$ cat config.mk
export PLATFORM = asap7
export DESIGN_NAME = seg7_scan_ctrl
export DESIGN_NICKNAME = d
export VERILOG_FILES = /design/src/rtl/seg7_scan_ctrl.sv
export SDC_FILE = /design/constraint.sdc
export NUM_CORES = 1
export LEC_CHECK = 0
export BUFFER_PORTS_ARGS = -buffer_cell BUFx2_ASAP7_75t_R
export CAP_MARGIN = 20
export CELL_PAD_IN_SITES_DETAIL_PLACEMENT = 2
export CELL_PAD_IN_SITES_GLOBAL_PLACEMENT = 2
export CORE_MARGIN = 1.2
export CORE_UTILIZATION = 34
export CORNER = TC
export DETAILED_ROUTE_END_ITERATION = 6
export GPL_TIMING_DRIVEN = 0
export PLACE_DENSITY_LB_ADDON = 0.25
export SLEW_MARGIN = 20
export SYNTH_ARGS = -nofsm -noshare
export SYNTH_HDL_FRONTEND = slang
export SYNTH_SLANG_ARGS = --single-unit
$ cat constraint.sdc
# times in ps, capacitances in fF
create_clock -name clk -period 370 [get_ports clk]
set_clock_uncertainty 15 [all_clocks]
set_input_delay 37 -clock clk [delete_from_list [all_inputs] [get_ports clk]]
set_output_delay 37 -clock clk [all_outputs]
set_load 5 [all_outputs]
$ cat src/rtl/seg7_scan_ctrl.sv
// seg7_scan_ctrl
//   Time-multiplexed seven-segment display controller. Scans NUM_DIGITS
//   digits, spending CLK_DIV clk cycles on each digit. Every digit shows the
//   hex value (0-F) of its nibble in data, plus an optional decimal point.
//
//   Scan state:
//   - div_cnt: the cycle position within the current digit slot.
//   - idx: the digit being shown.
//   - Shadow copies of data/dp_in/blank, so the digits shown are always one
//     consistent snapshot of the inputs.
//
//   The shadows load on the first enabled cycle after reset. After that they
//   load only when the scan wraps from the last digit back to digit 0, so an
//   input change never reaches the pins part-way through a frame.
//
//   For the first GUARD cycles of each slot every anode is off. This gives
//   the previous digit's drivers time to turn off before the next digit
//   lights, which prevents ghosting.
//
//   All outputs are registered. They show the scan state of the previous
//   cycle.
//
// Ports
//   clk    system clock
//   rst    synchronous reset, active-high; takes priority over en
//   en     scan enable; while low the scan position is frozen and the
//          anodes are off
//   data   nibble k is the hex value of digit k (digit 0 in the LSBs)
//   dp_in  bit k lights the decimal point of digit k
//   blank  bit k forces digit k dark (segments and decimal point)
//   seg    segments a..g on seg[0]..seg[6]
//   dp     decimal point
//   an     digit select; one-hot or none
module seg7_scan_ctrl #(
   parameter int NUM_DIGITS     = 8,
   parameter int CLK_DIV        = 100000,
   parameter int GUARD          = 2,
   parameter int SEG_ACTIVE_LOW = 0,
   parameter int AN_ACTIVE_LOW  = 1
) (
   input  logic                    clk,
   input  logic                    rst,
   input  logic                    en,
   input  logic [4*NUM_DIGITS-1:0] data,
   input  logic [NUM_DIGITS-1:0]   dp_in,
   input  logic [NUM_DIGITS-1:0]   blank,
   output logic [6:0]              seg,
   output logic                    dp,
   output logic [NUM_DIGITS-1:0]   an
);

   localparam int CW = (CLK_DIV > 1) ? $clog2(CLK_DIV) : 1;
   localparam int IW = (NUM_DIGITS > 1) ? $clog2(NUM_DIGITS) : 1;

   // XOR masks that turn an active-high output vector into pin polarity.
   localparam logic [6:0]            SEG_POL = (SEG_ACTIVE_LOW != 0) ? 7'h7F : 7'h00;
   localparam logic                  DP_POL  = (SEG_ACTIVE_LOW != 0);
   localparam logic [NUM_DIGITS-1:0] AN_POL  = (AN_ACTIVE_LOW != 0) ? '1 : '0;

   logic [CW-1:0]           div_cnt;
   logic [IW-1:0]           idx;
   logic [4*NUM_DIGITS-1:0] sh_data;
   logic [NUM_DIGITS-1:0]   sh_dp;
   logic [NUM_DIGITS-1:0]   sh_blank;
   logic                    load_pend;   // shadows still need their first load

   logic                    slot_wrap;
   logic                    frame_wrap;
   logic [3:0]              cur_nib;
   logic                    cur_dp;
   logic                    cur_blank;
   logic [NUM_DIGITS-1:0]   cur_sel;
   logic                    lit;
   logic [6:0]              seg_hex;
   logic [6:0]              seg_next;
   logic                    dp_next;
   logic [NUM_DIGITS-1:0]   an_next;

   assign slot_wrap  = (div_cnt == CW'(CLK_DIV - 1));
   assign frame_wrap = slot_wrap && (idx == IW'(NUM_DIGITS - 1));

   // Select the current digit by comparing idx with each digit number.
   // Comparing against each constant keeps every select in range, whatever
   // the value of NUM_DIGITS.
   always_comb begin
      cur_nib   = 4'h0;
      cur_dp    = 1'b0;
      cur_blank = 1'b1;
      cur_sel   = '0;
      for (int k = 0; k < NUM_DIGITS; k++) begin
         if (idx == IW'(k)) begin
            cur_nib    = sh_data[k*4 +: 4];
            cur_dp     = sh_dp[k];
            cur_blank  = sh_blank[k];
            cur_sel[k] = 1'b1;
         end
      end
   end

   always_comb begin
      seg_hex = 7'h00;
      unique case (cur_nib)
         4'h0: seg_hex = 7'h3F;
         4'h1: seg_hex = 7'h06;
         4'h2: seg_hex = 7'h5B;
         4'h3: seg_hex = 7'h4F;
         4'h4: seg_hex = 7'h66;
         4'h5: seg_hex = 7'h6D;
         4'h6: seg_hex = 7'h7D;
         4'h7: seg_hex = 7'h07;
         4'h8: seg_hex = 7'h7F;
         4'h9: seg_hex = 7'h6F;
         4'hA: seg_hex = 7'h77;
         4'hB: seg_hex = 7'h7C;
         4'hC: seg_hex = 7'h39;
         4'hD: seg_hex = 7'h5E;
         4'hE: seg_hex = 7'h79;
         4'hF: seg_hex = 7'h71;
         default: seg_hex = 7'h00;
      endcase
   end

   // en gates only the anodes. While the scan is frozen, the segment lines
   // keep showing the frozen digit, but with no anode selected it stays dark.
   always_comb begin
      lit      = !cur_blank && (div_cnt >= CW'(GUARD));
      seg_next = lit ? seg_hex : 7'h00;
      dp_next  = lit && cur_dp;
      an_next  = (lit && en) ? cur_sel : '0;
   end

   always_ff @(posedge clk) begin
      if (rst) begin
         div_cnt   <= '0;
         idx       <= '0;
         sh_data   <= '0;
         sh_dp     <= '0;
         sh_blank  <= '0;
         load_pend <= 1'b1;
         seg       <= SEG_POL;
         dp        <= DP_POL;
         an        <= AN_POL;
      end else begin
         seg <= seg_next ^ SEG_POL;
         dp  <= dp_next ^ DP_POL;
         an  <= an_next ^ AN_POL;
         if (en) begin
            load_pend <= 1'b0;
            if (load_pend || frame_wrap) begin
               sh_data  <= data;
               sh_dp    <= dp_in;
               sh_blank <= blank;
            end
            if (slot_wrap) begin
               div_cnt <= '0;
               idx     <= frame_wrap ? '0 : idx + IW'(1);
            end else begin
               div_cnt <= div_cnt + CW'(1);
            end
         end
      end
   end

endmodule
# After elaboration in Yosys (flattened, before gate mapping)
# Memory sizes are Yosys's and may differ from the RTL's. A register that Yosys moved wholly into a read port is not among the register bits.
# Index checks and enable logic that the tools add are counted.
# word_totals
wordCells	67
romBits	112
memories	1
in_bits	51
reg_bits	78
# mem_list
memory	depth	width	rd	rd_ports_with_merged_regs	write_ports	line_no	source
(no name shown)	16	7	1	1	0	102	unique case (cur_nib)
# op_classes
bitwise	2
addsub	2
muxes	35
eq_ne	8
magnitude_cmp	1
reduce_logical	10
# op_table
operator	count
4-bit two-way mux	8
1-bit two-way mux	24
17-bit by 1-bit adder with 17-bit output, second input constant	1
17-bit equality test, second input constant	1
17-bit by 2-bit greater-or-equal comparator with 1-bit output, second input constant	1
17-bit two-way mux	1
3-bit equality test, second input constant	4
8-bit two-way mux	1
8-bit inverter	1
3-bit by 2-bit equality test with 1-bit output, second input constant	2
1-bit logical AND	4
2-bit AND reduction	2
3-bit by 1-bit adder with 3-bit output, second input constant	1
3-bit by 1-bit equality test with 1-bit output, second input constant	1
3-bit logical NOT	1
3-bit two-way mux	1
2-bit OR reduction	1
1-bit logical NOT	1
1-bit logical OR	1
1-bit inverter	1

# Logic depth before layout (Yosys ltp)
# Gate-level depths: netlist (run 1).
# logic_depth
depth_word	14
ltp_mapped	9
mapped_depth_nobuf	7

# Worst setup path before layout (run 1)
# No wires, ideal clock.
# synth_path
path_type	reg2reg
start	register div_cnt[1]
end	register sh_dp[5]
t_required_ps	334.9
slack_ps	-3.1
arrival_time_ps	338.0
path_buffers	2
path_stages_with_launch	9
setup_time_ps	20.1
cell_sequence	DFFHQNx1 OR2x2 OR5x1 OR5x1 OA22x2 BUFx6f BUFx3 NAND2x1 OA211x2
# synth_between
elab_chain_len	4
# synth_rtl
element	line_no	source
start, declared	60	logic [CW-1:0] div_cnt;
start signal, assigned	158	div_cnt <= div_cnt + CW'(1);
17-bit equality test	79	assign slot_wrap = (div_cnt == CW'(CLK_DIV - 1));
1-bit logical AND	80	assign frame_wrap = slot_wrap && (idx == IW'(NUM_DIGITS - 1));
1-bit logical OR	149	if (load_pend || frame_wrap) begin
2-bit AND reduction (no line)	--	
end signal, assigned	151	sh_dp <= dp_in;
end, declared	63	logic [NUM_DIGITS-1:0] sh_dp;
# Every way passes these cells.
# A chain may end at the register's enable or synchronous reset.

# Worst setup path in the final report (run 1)
# layout_path
start	register div_cnt[2]
end	register div_cnt[15]
# layout_between
elab_chain_len	2
word_cells_on_any_way	3
cone_classes	add/sub (1); eq/ne (1); mux (1)
# layout_rtl
element	line_no	source
17-bit by 1-bit adder with 17-bit output / 17-bit equality test (equally long branches)	158, 79	
17-bit two-way mux (*)	154	if (slot_wrap) begin
# Mark *: on every way between the ends. The rest lies on a longest branch, timed or not.

==> results.yml, run 1 <==
placement:
  dp.cells: 588
  gp_congestion: 0.551
  hpwl_mm: 1.00
  dpl_cell_area_um2: 64.9
  port_buffers: 66
critical_path:
  worstSetupStartpointType: "flop"
  criticalPathCategory: "reg2reg"
  arrival_ps: 403
  critPathSlowestCell: "DFFHQNx1"
  required_ps: 411
  max_stage_delay_ps: 59
  critPathTopFamily: "simple AND/OR/NAND/NOR gates"
  path_max_fanout: 7
  worstPathCellList: "OR2x2 -> OR5x1 -> OR3x1 -> BUFx2 -> OR3x1 -> OR2x2 -> XOR2x2 -> AND2x2"
  path_buf_inv: 1
  critPathCaptureType: "flop"
clock_network:
  cts_tree: "built"
  cts.sinks: 85
  clk_pin_slew_ps: 28
  cts_root_buffer: "BUFx4"
  clk_latency_ps: 66
  numCtsBuffers: 9
  htree_levels: 3
  clk_path_buf_depth: 2
yosys:
  synthCells: 428
  ys_warn_count: 1
  ys_seq_area_frac: 0.432
  synth_seq_cells: 85
  synth_cell_type_count: 32
  syn_area_um2: 57.4
  synth.net_count: 479
  synth_top_flop_cell: "DFFHQNx1"
  synthArstFlopShare: 0
  syn_avg_cell_area_um2: 0.134
sta:
  tightest_slew_ps: 68.6
  finalSetupViolations: 0
  fin_crit_ps: 363
  slew_headroom: 0.785
  slew_violations: 0
  finalCritPeriodShare: 0.980
  finalHoldViolCount: 0
  fmax_mhz: 2760
  grt_setup_unrepaired: "true"
grt:
  grt_max_degree: 16
  grtUsageTotal: 0.0769
  overflow: 0
  grt_pass1_wl_mm: 2.37
  grt_pass1_vias: 4580
flow_run:
  cap_viol_max_count: 0
die:
  io-pin-count: 67
  fp.coreArea_um2: 164
  fp.dieW_um: 15.4
  initial_utilization: 0.350
  rows: 47
  die_h_um: 15.4
  die_area_um2: 237
layout:
  fin_area_um2: 75.4
  final_nets: 663
  nFillCells: 1101
  multi_input_area_um2: 28.5
  antenna_cells: 0
  regArea_um2: 24.8
  fin_cells: 711
  drive_gt1_frac: 0.532
  syn_to_final_growth_pct: 31.4
power:
  peakVddDrop_mv: 2.47
  p_leak_nw: 69.3
  power.density_mw_per_mm2: 7710
detailed_routing:
  wl_mm: 1.51
  route.detailed.drc: 0
  dr.pass1.iters: 3
  ant_nets: 0
  drt_iter0_markers: 85
  wl_per_cell_um: 2.12
  viasPerCell: 6.38
  vias: 4534
run_status:
  status: "finished, final reports clean"
worst_hold_path:
  min-delay-path-class: "in2reg"
[registers in the layout (all words and copies together), names as in the netlist]
name,flops
an,8
sh_blank,8
sh_dp,8
dp,1
div_cnt,17
seg,7
sh_data,32
idx,3
load_pend,1
[cell usage in the layout, fill, tap and decap left out, types with 2 or more instances in the layout]
master    Yosys  final
XOR2x2        6      6
BUFx6f        5      6
AND4x1        6      6
DFFHQNx1     85     85
AND2x2       15     15
INVx1        34     33
OR3x1        26     26
BUFx4         0      9
BUFx4f        0      4
OR4x1        10     10
AND3x1       18     18
BUFx10        0      2
AND5x1        2      2
NOR2x1        5      5
AO32x1        4      4
OA21x2        6      6
NAND2x1      78     78
OR2x2        11     11
BUFx2        19    174
XNOR2x2       3      3
INVx5         0      3
BUFx3         4     18
OA211x2      62     62
AO21x1        7      7
OAI21x1      10     10
[through the flow]
step                       util  setup TNS (ps)  setup slack [ps]  power (mW)  hold slack, ps
final                     0.460               0              7.29       0.582            3.17
after global routing      0.460           -28.4             -2.73       0.599           0.120
after CTS                 0.452               0            0.0930       0.582          0.0284
after detailed placement  0.396           -1304             -31.5       0.390            37.5
after global placement    0.396           -1300             -29.0       0.389            37.7
after floorplan               -               0              3.89       0.370            18.6
[routing by layer]
layer  wire (um)  vias to the layer above  track usage  part of all wire
M7             0                        -            0                 0
M6             0                        0            0                 0
M5            44                        0       0.0208             0.029
M4            72                       45       0.0242             0.048
M3           744                      148        0.157              0.49
M2           648                     2491        0.170              0.43
M1             -                     1850            -                 -
[logic make-up after synthesis]
group           synth area share
simple gates               0.275
compound gates             0.191
flops                      0.432
buf+inv                   0.0745
xor+xnor                  0.0252
fa+ha+maj                0.00229
[power breakdown]
part | switching [mW] | internal, mW
logic | 0.0420 | 0.0575
clock network | 0.104 | 0.0791
registers | 0.0113 | 0.287
[cell usage after synthesis (7+ instances only)]
master / instances / share of area
BUFx2: 19 / 0.024
NAND2x1: 78 / 0.12
INVx1: 34 / 0.026
OAI21x1: 10 / 0.020
OR3x1: 26 / 0.040
AO21x1: 7 / 0.011
OR4x1: 10 / 0.018
OA211x2: 62 / 0.13
OR2x2: 11 / 0.017
AND2x2: 15 / 0.023
DFFHQNx1: 85 / 0.43
AND3x1: 18 / 0.027
[tightest hold or removal path: stages]
cell     delay, ps
BUFx2           15
BUFx2           17
OA211x2         30
[area by class of cell]
cell class,instances,share of cell area
tap,94,0.0363
clock buffer,12,0.0191
sequential,85,0.329
timing repair buffer,173,0.171
inverter,35,0.0209
buffer,29,0.0383
multi-input combinational,279,0.377
clock inverter,4,0.00870
[worst paths after layout]
kind / slack [ps] / end / from / depth (start not counted)
hold reg to reg: 37 / load_pend / load_pend / 1
setup reg to reg: 7 / div_cnt[15] / div_cnt[2] / 8
hold / removal: 3 / sh_blank[5] / blank[5] / 3
setup / recovery: 7 / div_cnt[15] / div_cnt[2] / 8
[what timing repair did]
action,in CTS,in global routing
setup endpoints to repair,54,51
pin swaps,1,0
endpoints found under the hold margin,49,5
gates resized for setup,5,7
setup buffers,4,9
hold buffers,89,5
Power figures use the tool's default switching activity.
==> inputs of run 2 (changes only) <==
CELL_PAD_IN_SITES_DETAIL_PLACEMENT = unset   (was 2)
CELL_PAD_IN_SITES_GLOBAL_PLACEMENT = unset   (was 2)
CORE_UTILIZATION = 52   (was 34)
CTS_BUF_LIST = BUFx8_ASAP7_75t_R BUFx16f_ASAP7_75t_R   (was unset)
PLACE_DENSITY_LB_ADDON = 0.1   (was 0.25)
==> results.yml, run 2 (synthesized netlist as in run 1, its figures left out) <==
critical_path:
  max_stage_delay_ps: 62
  criticalPathCategory: "reg2reg"
  r2r_cells: 8
  required_ps: 397
  critPathSlowestCell: "DFFHQNx1"
  rrSetupSlack_ps: 7
  worstSetupStartpointType: "flop"
  path_common_cell: "OR5x1"
  r2r_end: "sh_data[24]"
  path_max_fanout: 10
  arrival_ps: 390
  regToRegStartpoint: "div_cnt[1]"
  critPathCaptureType: "flop"
  worstPathCellList: "OR2x2 -> OR5x1 -> OR5x1 -> OA22x2 -> BUFx6f -> BUFx3 -> NAND2x1 -> OA211x2"
sta:
  slew_violations: 0
  grt_setup_unrepaired: "false"
  fin_tns_setup_ps: 0
  finalHoldViolCount: 0
  finalCritPeriodShare: 0.980
  tightest_slew_ps: 70.6
  fmax_mhz: 2760
  fin_crit_ps: 363
  hold_ws_ps: 2.42
  slew_headroom: 0.779
  finalSetupViolations: 0
layout:
  antenna_cells: 0
  layout_common_cells: "129 x BUFx2, 85 x DFFHQNx1, 78 x NAND2x1"
  multi_input_area_um2: 28.4
  regArea_um2: 24.8
  nFillCells: 545
  largestRegisters: "sh_data (32), div_cnt (17)"
  largest_reg_flops: 32
  final_nets: 610
  fin_cells: 640
  drive_gt1_frac: 0.486
  syn_to_final_growth_pct: 23.9
  layout_commonest_cell: "BUFx2"
  top_register: "sh_data"
worst_hold_path:
  hold_depth: 3
  worstHoldStart: "en"
  min-delay-path-class: "in2reg"
  holdPathEnd: "load_pend"
detailed_routing:
  wl_mm: 1.19
  vias: 4332
  ant_nets: 0
  drt_iter0_markers: 101
  route.detailed.drc: 0
  wl_per_cell_um: 1.86
  viasPerCell: 6.77
  dr.pass1.iters: 4
power:
  power.density_mw_per_mm2: 8380
  finalPower_mw: 0.596
  peakVddDrop_mv: 4.42
  p_leak_nw: 65.2
die:
  die_h_um: 12.9
  initial_utilization: 0.537
  fp.dieW_um: 12.9
  rows: 38
  fp.coreArea_um2: 107
  die_area_um2: 166
  io-pin-count: 67
flow_run:
  cap_viol_max_count: 0
placement:
  gp_congestion: 0.576
  hpwl_um: 849
  dp.cells: 570
  port_buffers: 66
grt:
  grt_pass1_vias: 4065
  grtUsageTotal: 0.0876
  grt_pass1_wl_mm: 1.88
  overflow: 0
  grt_max_degree: 14
clock_network:
  numCtsBuffers: 9
  cts_tree: "built"
  clk_path_buf_depth: 2
  cts_root_buffer: "BUFx8"
  clk_latency_ps: 55
  clk_pin_slew_ps: 17
  htree_levels: 3
  cts.sinks: 85
run_status:
  status: "finished, final reports clean"
## run 2: cell count changes in the layout (fill, tap and decap cells not counted), sizes merged
cell and change:
INV +1, CKINVDC -1, BUF -53
## run 2: area by class of cell
class                   count  area share
flip-flops and latches     85       0.349
clock buffers              12      0.0295
clock inverters             4     0.00349
repair buffers            120       0.125
plain buffers              29      0.0396
well taps                  76      0.0312
inverters                  35      0.0222
multi-input cells         279       0.400
## run 2: worst max path at each step
stage,from,slack [ps],to
after CTS,idx[1],1,seg[0]
after detailed placement,en,-25,sh_data[6]
final,div_cnt[1],7,sh_data[24]
after global routing,div_cnt[1],2,sh_data[29]
after floorplan,div_cnt[1],4,sh_dp[5]
after global placement,en,-21,sh_data[30]
## run 2: critical path: cells and delay by family (launching register included)
kind | cells | cell delay (ps)
buf+inv | 2 | 51
flops | 1 | 62
simple gates | 4 | 157
compound gates | 2 | 60
## run 2: repair_timing
action,CTS,global route
endpoints found under the hold margin,45,3
pin swaps,1,0
setup endpoints to repair,53,47
resized for setup,2,6
setup buffers,3,3
hold buffers,45,3
gates cloned,0,0
## run 2: power by group
part / total (mW) / switching [mW] / internal [mW]
registers: 0.301 / 0.0110 / 0.290
clock network: 0.206 / 0.0932 / 0.113
logic: 0.0891 / 0.0381 / 0.0509
total: 0.596 / 0.142 / 0.453
## run 2: layer usage
layer / wire length [um] / part of all wire / GRT usage
M7: 0 / 0 / 0
M6: 0 / 0 / 0
M5: 50 / 0.042 / 0.0343
M4: 102 / 0.086 / 0.0259
M3: 561 / 0.47 / 0.169
M2: 475 / 0.40 / 0.200
## run 2: stage by stage
step	area, um^2	utilization	setup slack [ps]
global placement	64.4	0.602	-21.5
CTS	70.4	0.658	1.47
floorplan	57.4	-	3.89
global route	71.1	0.665	1.93
detailed placement	64.4	0.602	-24.7
finish	71.1	0.665	7.23
==> inputs of run 3 (changes only) <==
CORE_UTILIZATION = 50   (was 52)
==> results.yml, run 3 (synthesized netlist as in run 1, its figures left out) <==
critical_path:
  worstSetupStartpointType: "flop"
  criticalPathCategory: "reg2reg"
  path_common_cell: "OR5x1"
  critPathSlowestCell: "DFFHQNx1"
  path_max_fanout: 10
  arrival_ps: 387
  critPathCaptureType: "flop"
  required_ps: 397
  max_stage_delay_ps: 62
  worstPathCellList: "OR2x2 -> OR5x1 -> OR5x1 -> OA22x2 -> BUFx6f -> BUFx3 -> NAND2x1 -> OA211x2"
sta:
  fin_crit_ps: 360
  slew_headroom: 0.778
  finalCritPeriodShare: 0.973
  finalSetupViolations: 0
  grt_setup_unrepaired: "false"
  finalHoldViolCount: 0
  fmax_mhz: 2780
  fin_tns_setup_ps: 0
  slew_violations: 0
  tightest_slew_ps: 70.9
  hold_ws_ps: 14.7
grt:
  grt_pass1_wl_mm: 1.88
  overflow: 0
  grtUsageTotal: 0.0823
  grt_pass1_vias: 4071
  grt_max_degree: 15
clock_network:
  clk_pin_slew_ps: 18
  cts_tree: "built"
  htree_levels: 3
  clk_latency_ps: 55
  cts_root_buffer: "BUFx8"
  numCtsBuffers: 9
  cts.sinks: 85
  clk_path_buf_depth: 2
layout:
  final_nets: 611
  largestRegisters: "sh_data (32), div_cnt (17)"
  layout_commonest_cell: "BUFx2"
  nFillCells: 586
  syn_to_final_growth_pct: 24.2
  layout_common_cells: "131 x BUFx2, 85 x DFFHQNx1, 78 x NAND2x1"
  antenna_cells: 0
  top_register: "sh_data"
  drive_gt1_frac: 0.485
  fin_area_um2: 71.3
  largest_reg_flops: 32
power:
  p_int_mw: 0.456
  power.density_mw_per_mm2: 8510
  combPwrFrac: 0.147
  p_leak_nw: 65.2
  peakVddDrop_mv: 4.77
  switching_share: 0.248
  power.share.clock: 0.357
  finalPower_mw: 0.607
  switching_power_mw: 0.150
  power_frac_seq: 0.495
placement:
  port_buffers: 66
  gp_congestion: 0.576
  hpwl_um: 830
  dpl_cell_area_um2: 64.5
detailed_routing:
  viasPerCell: 6.62
  ant_nets: 0
  drt-m2-wl_um: 498
  routed.top_layer: "M5"
  route.detailed.drc: 0
  drt_iter0_markers: 122
  m4_length_um: 85
  wl_mm: 1.16
  wl_per_cell_um: 1.81
  vias: 4258
  dr.pass1.iters: 3
  wl_m3_um: 531
die:
  die_h_um: 13.1
  rows: 39
  fp.coreArea_um2: 112
  fp.dieW_um: 13.1
  initial_utilization: 0.512
  io-pin-count: 67
  die_area_um2: 172
run_status:
  status: "finished, final reports clean"
flow_run:
  cap_viol_max_count: 0
worst_hold_path:
  min-delay-path-class: "in2reg"
## run 3: repair_timing
item                                    in CTS  in global routing
pin swaps                                    1                  0
hold buffers                                49                  1
endpoints found under the hold margin       49                  1
endpoints found under the setup margin      53                 39
gates resized for setup                      2                  4
setup buffers                                4                  1
## run 3: metal layers
metal	up-vias	GRT usage
M7	-	0
M6	0	0
M5	0	0.0283
M4	50	0.0293
M3	204	0.154
M2	2258	0.191
M1	1746	-
## run 3: per-stage QoR
step	std cells	worst slack [ps]	utilization
detailed placement	572	-22.9	0.575
global placement	572	-22.1	0.575
global route	643	0.434	0.636
finish	643	10.0	0.636
floorplan	428	3.89	-
CTS	641	2.61	0.633
## run 3: area by class of cell
cell class              instances  area (um^2)  share of cell area
flip-flops and latches         85         24.8               0.348
plain buffers                  29         2.78              0.0391
multi-input cells             279         28.4               0.399
well taps                      78         2.27              0.0319
clock inverters                 5        0.379             0.00532
inverters                      35         1.56              0.0219
repair buffers                121         8.95               0.126
clock buffers                  11         2.07              0.0291
## run 3: worst paths after layout
kind                            startpoint    endpoint  slack (ps)  depth (start not counted)
worst max register to register  div_cnt[1]    sh_dp[5]          10                          8
worst min register to register   load_pend   load_pend          40                          1
worst max-delay path            div_cnt[1]    sh_dp[5]          10                          8
worst min-delay path               data[5]  sh_data[5]          15                          3
## run 3: power by group through the flow
stage / clock network, mW / logic (mW) / registers, mW
after CTS: 0.218 / 0.0883 / 0.301
after floorplan: 0 / 0.0617 / 0.308
after global routing: 0.227 / 0.0936 / 0.301
after global placement: 0 / 0.0775 / 0.310
final: 0.217 / 0.0893 / 0.301
after detailed placement: 0 / 0.0781 / 0.310
## run 3: worst max-delay path, delay by kind of cell (launching register included)
family | cells | cell delay [ps]
AO/OA/AOI/OAI | 2 | 59
buffers and inverters | 2 | 52
flip-flops | 1 | 62
AND/OR/NAND/NOR | 4 | 156
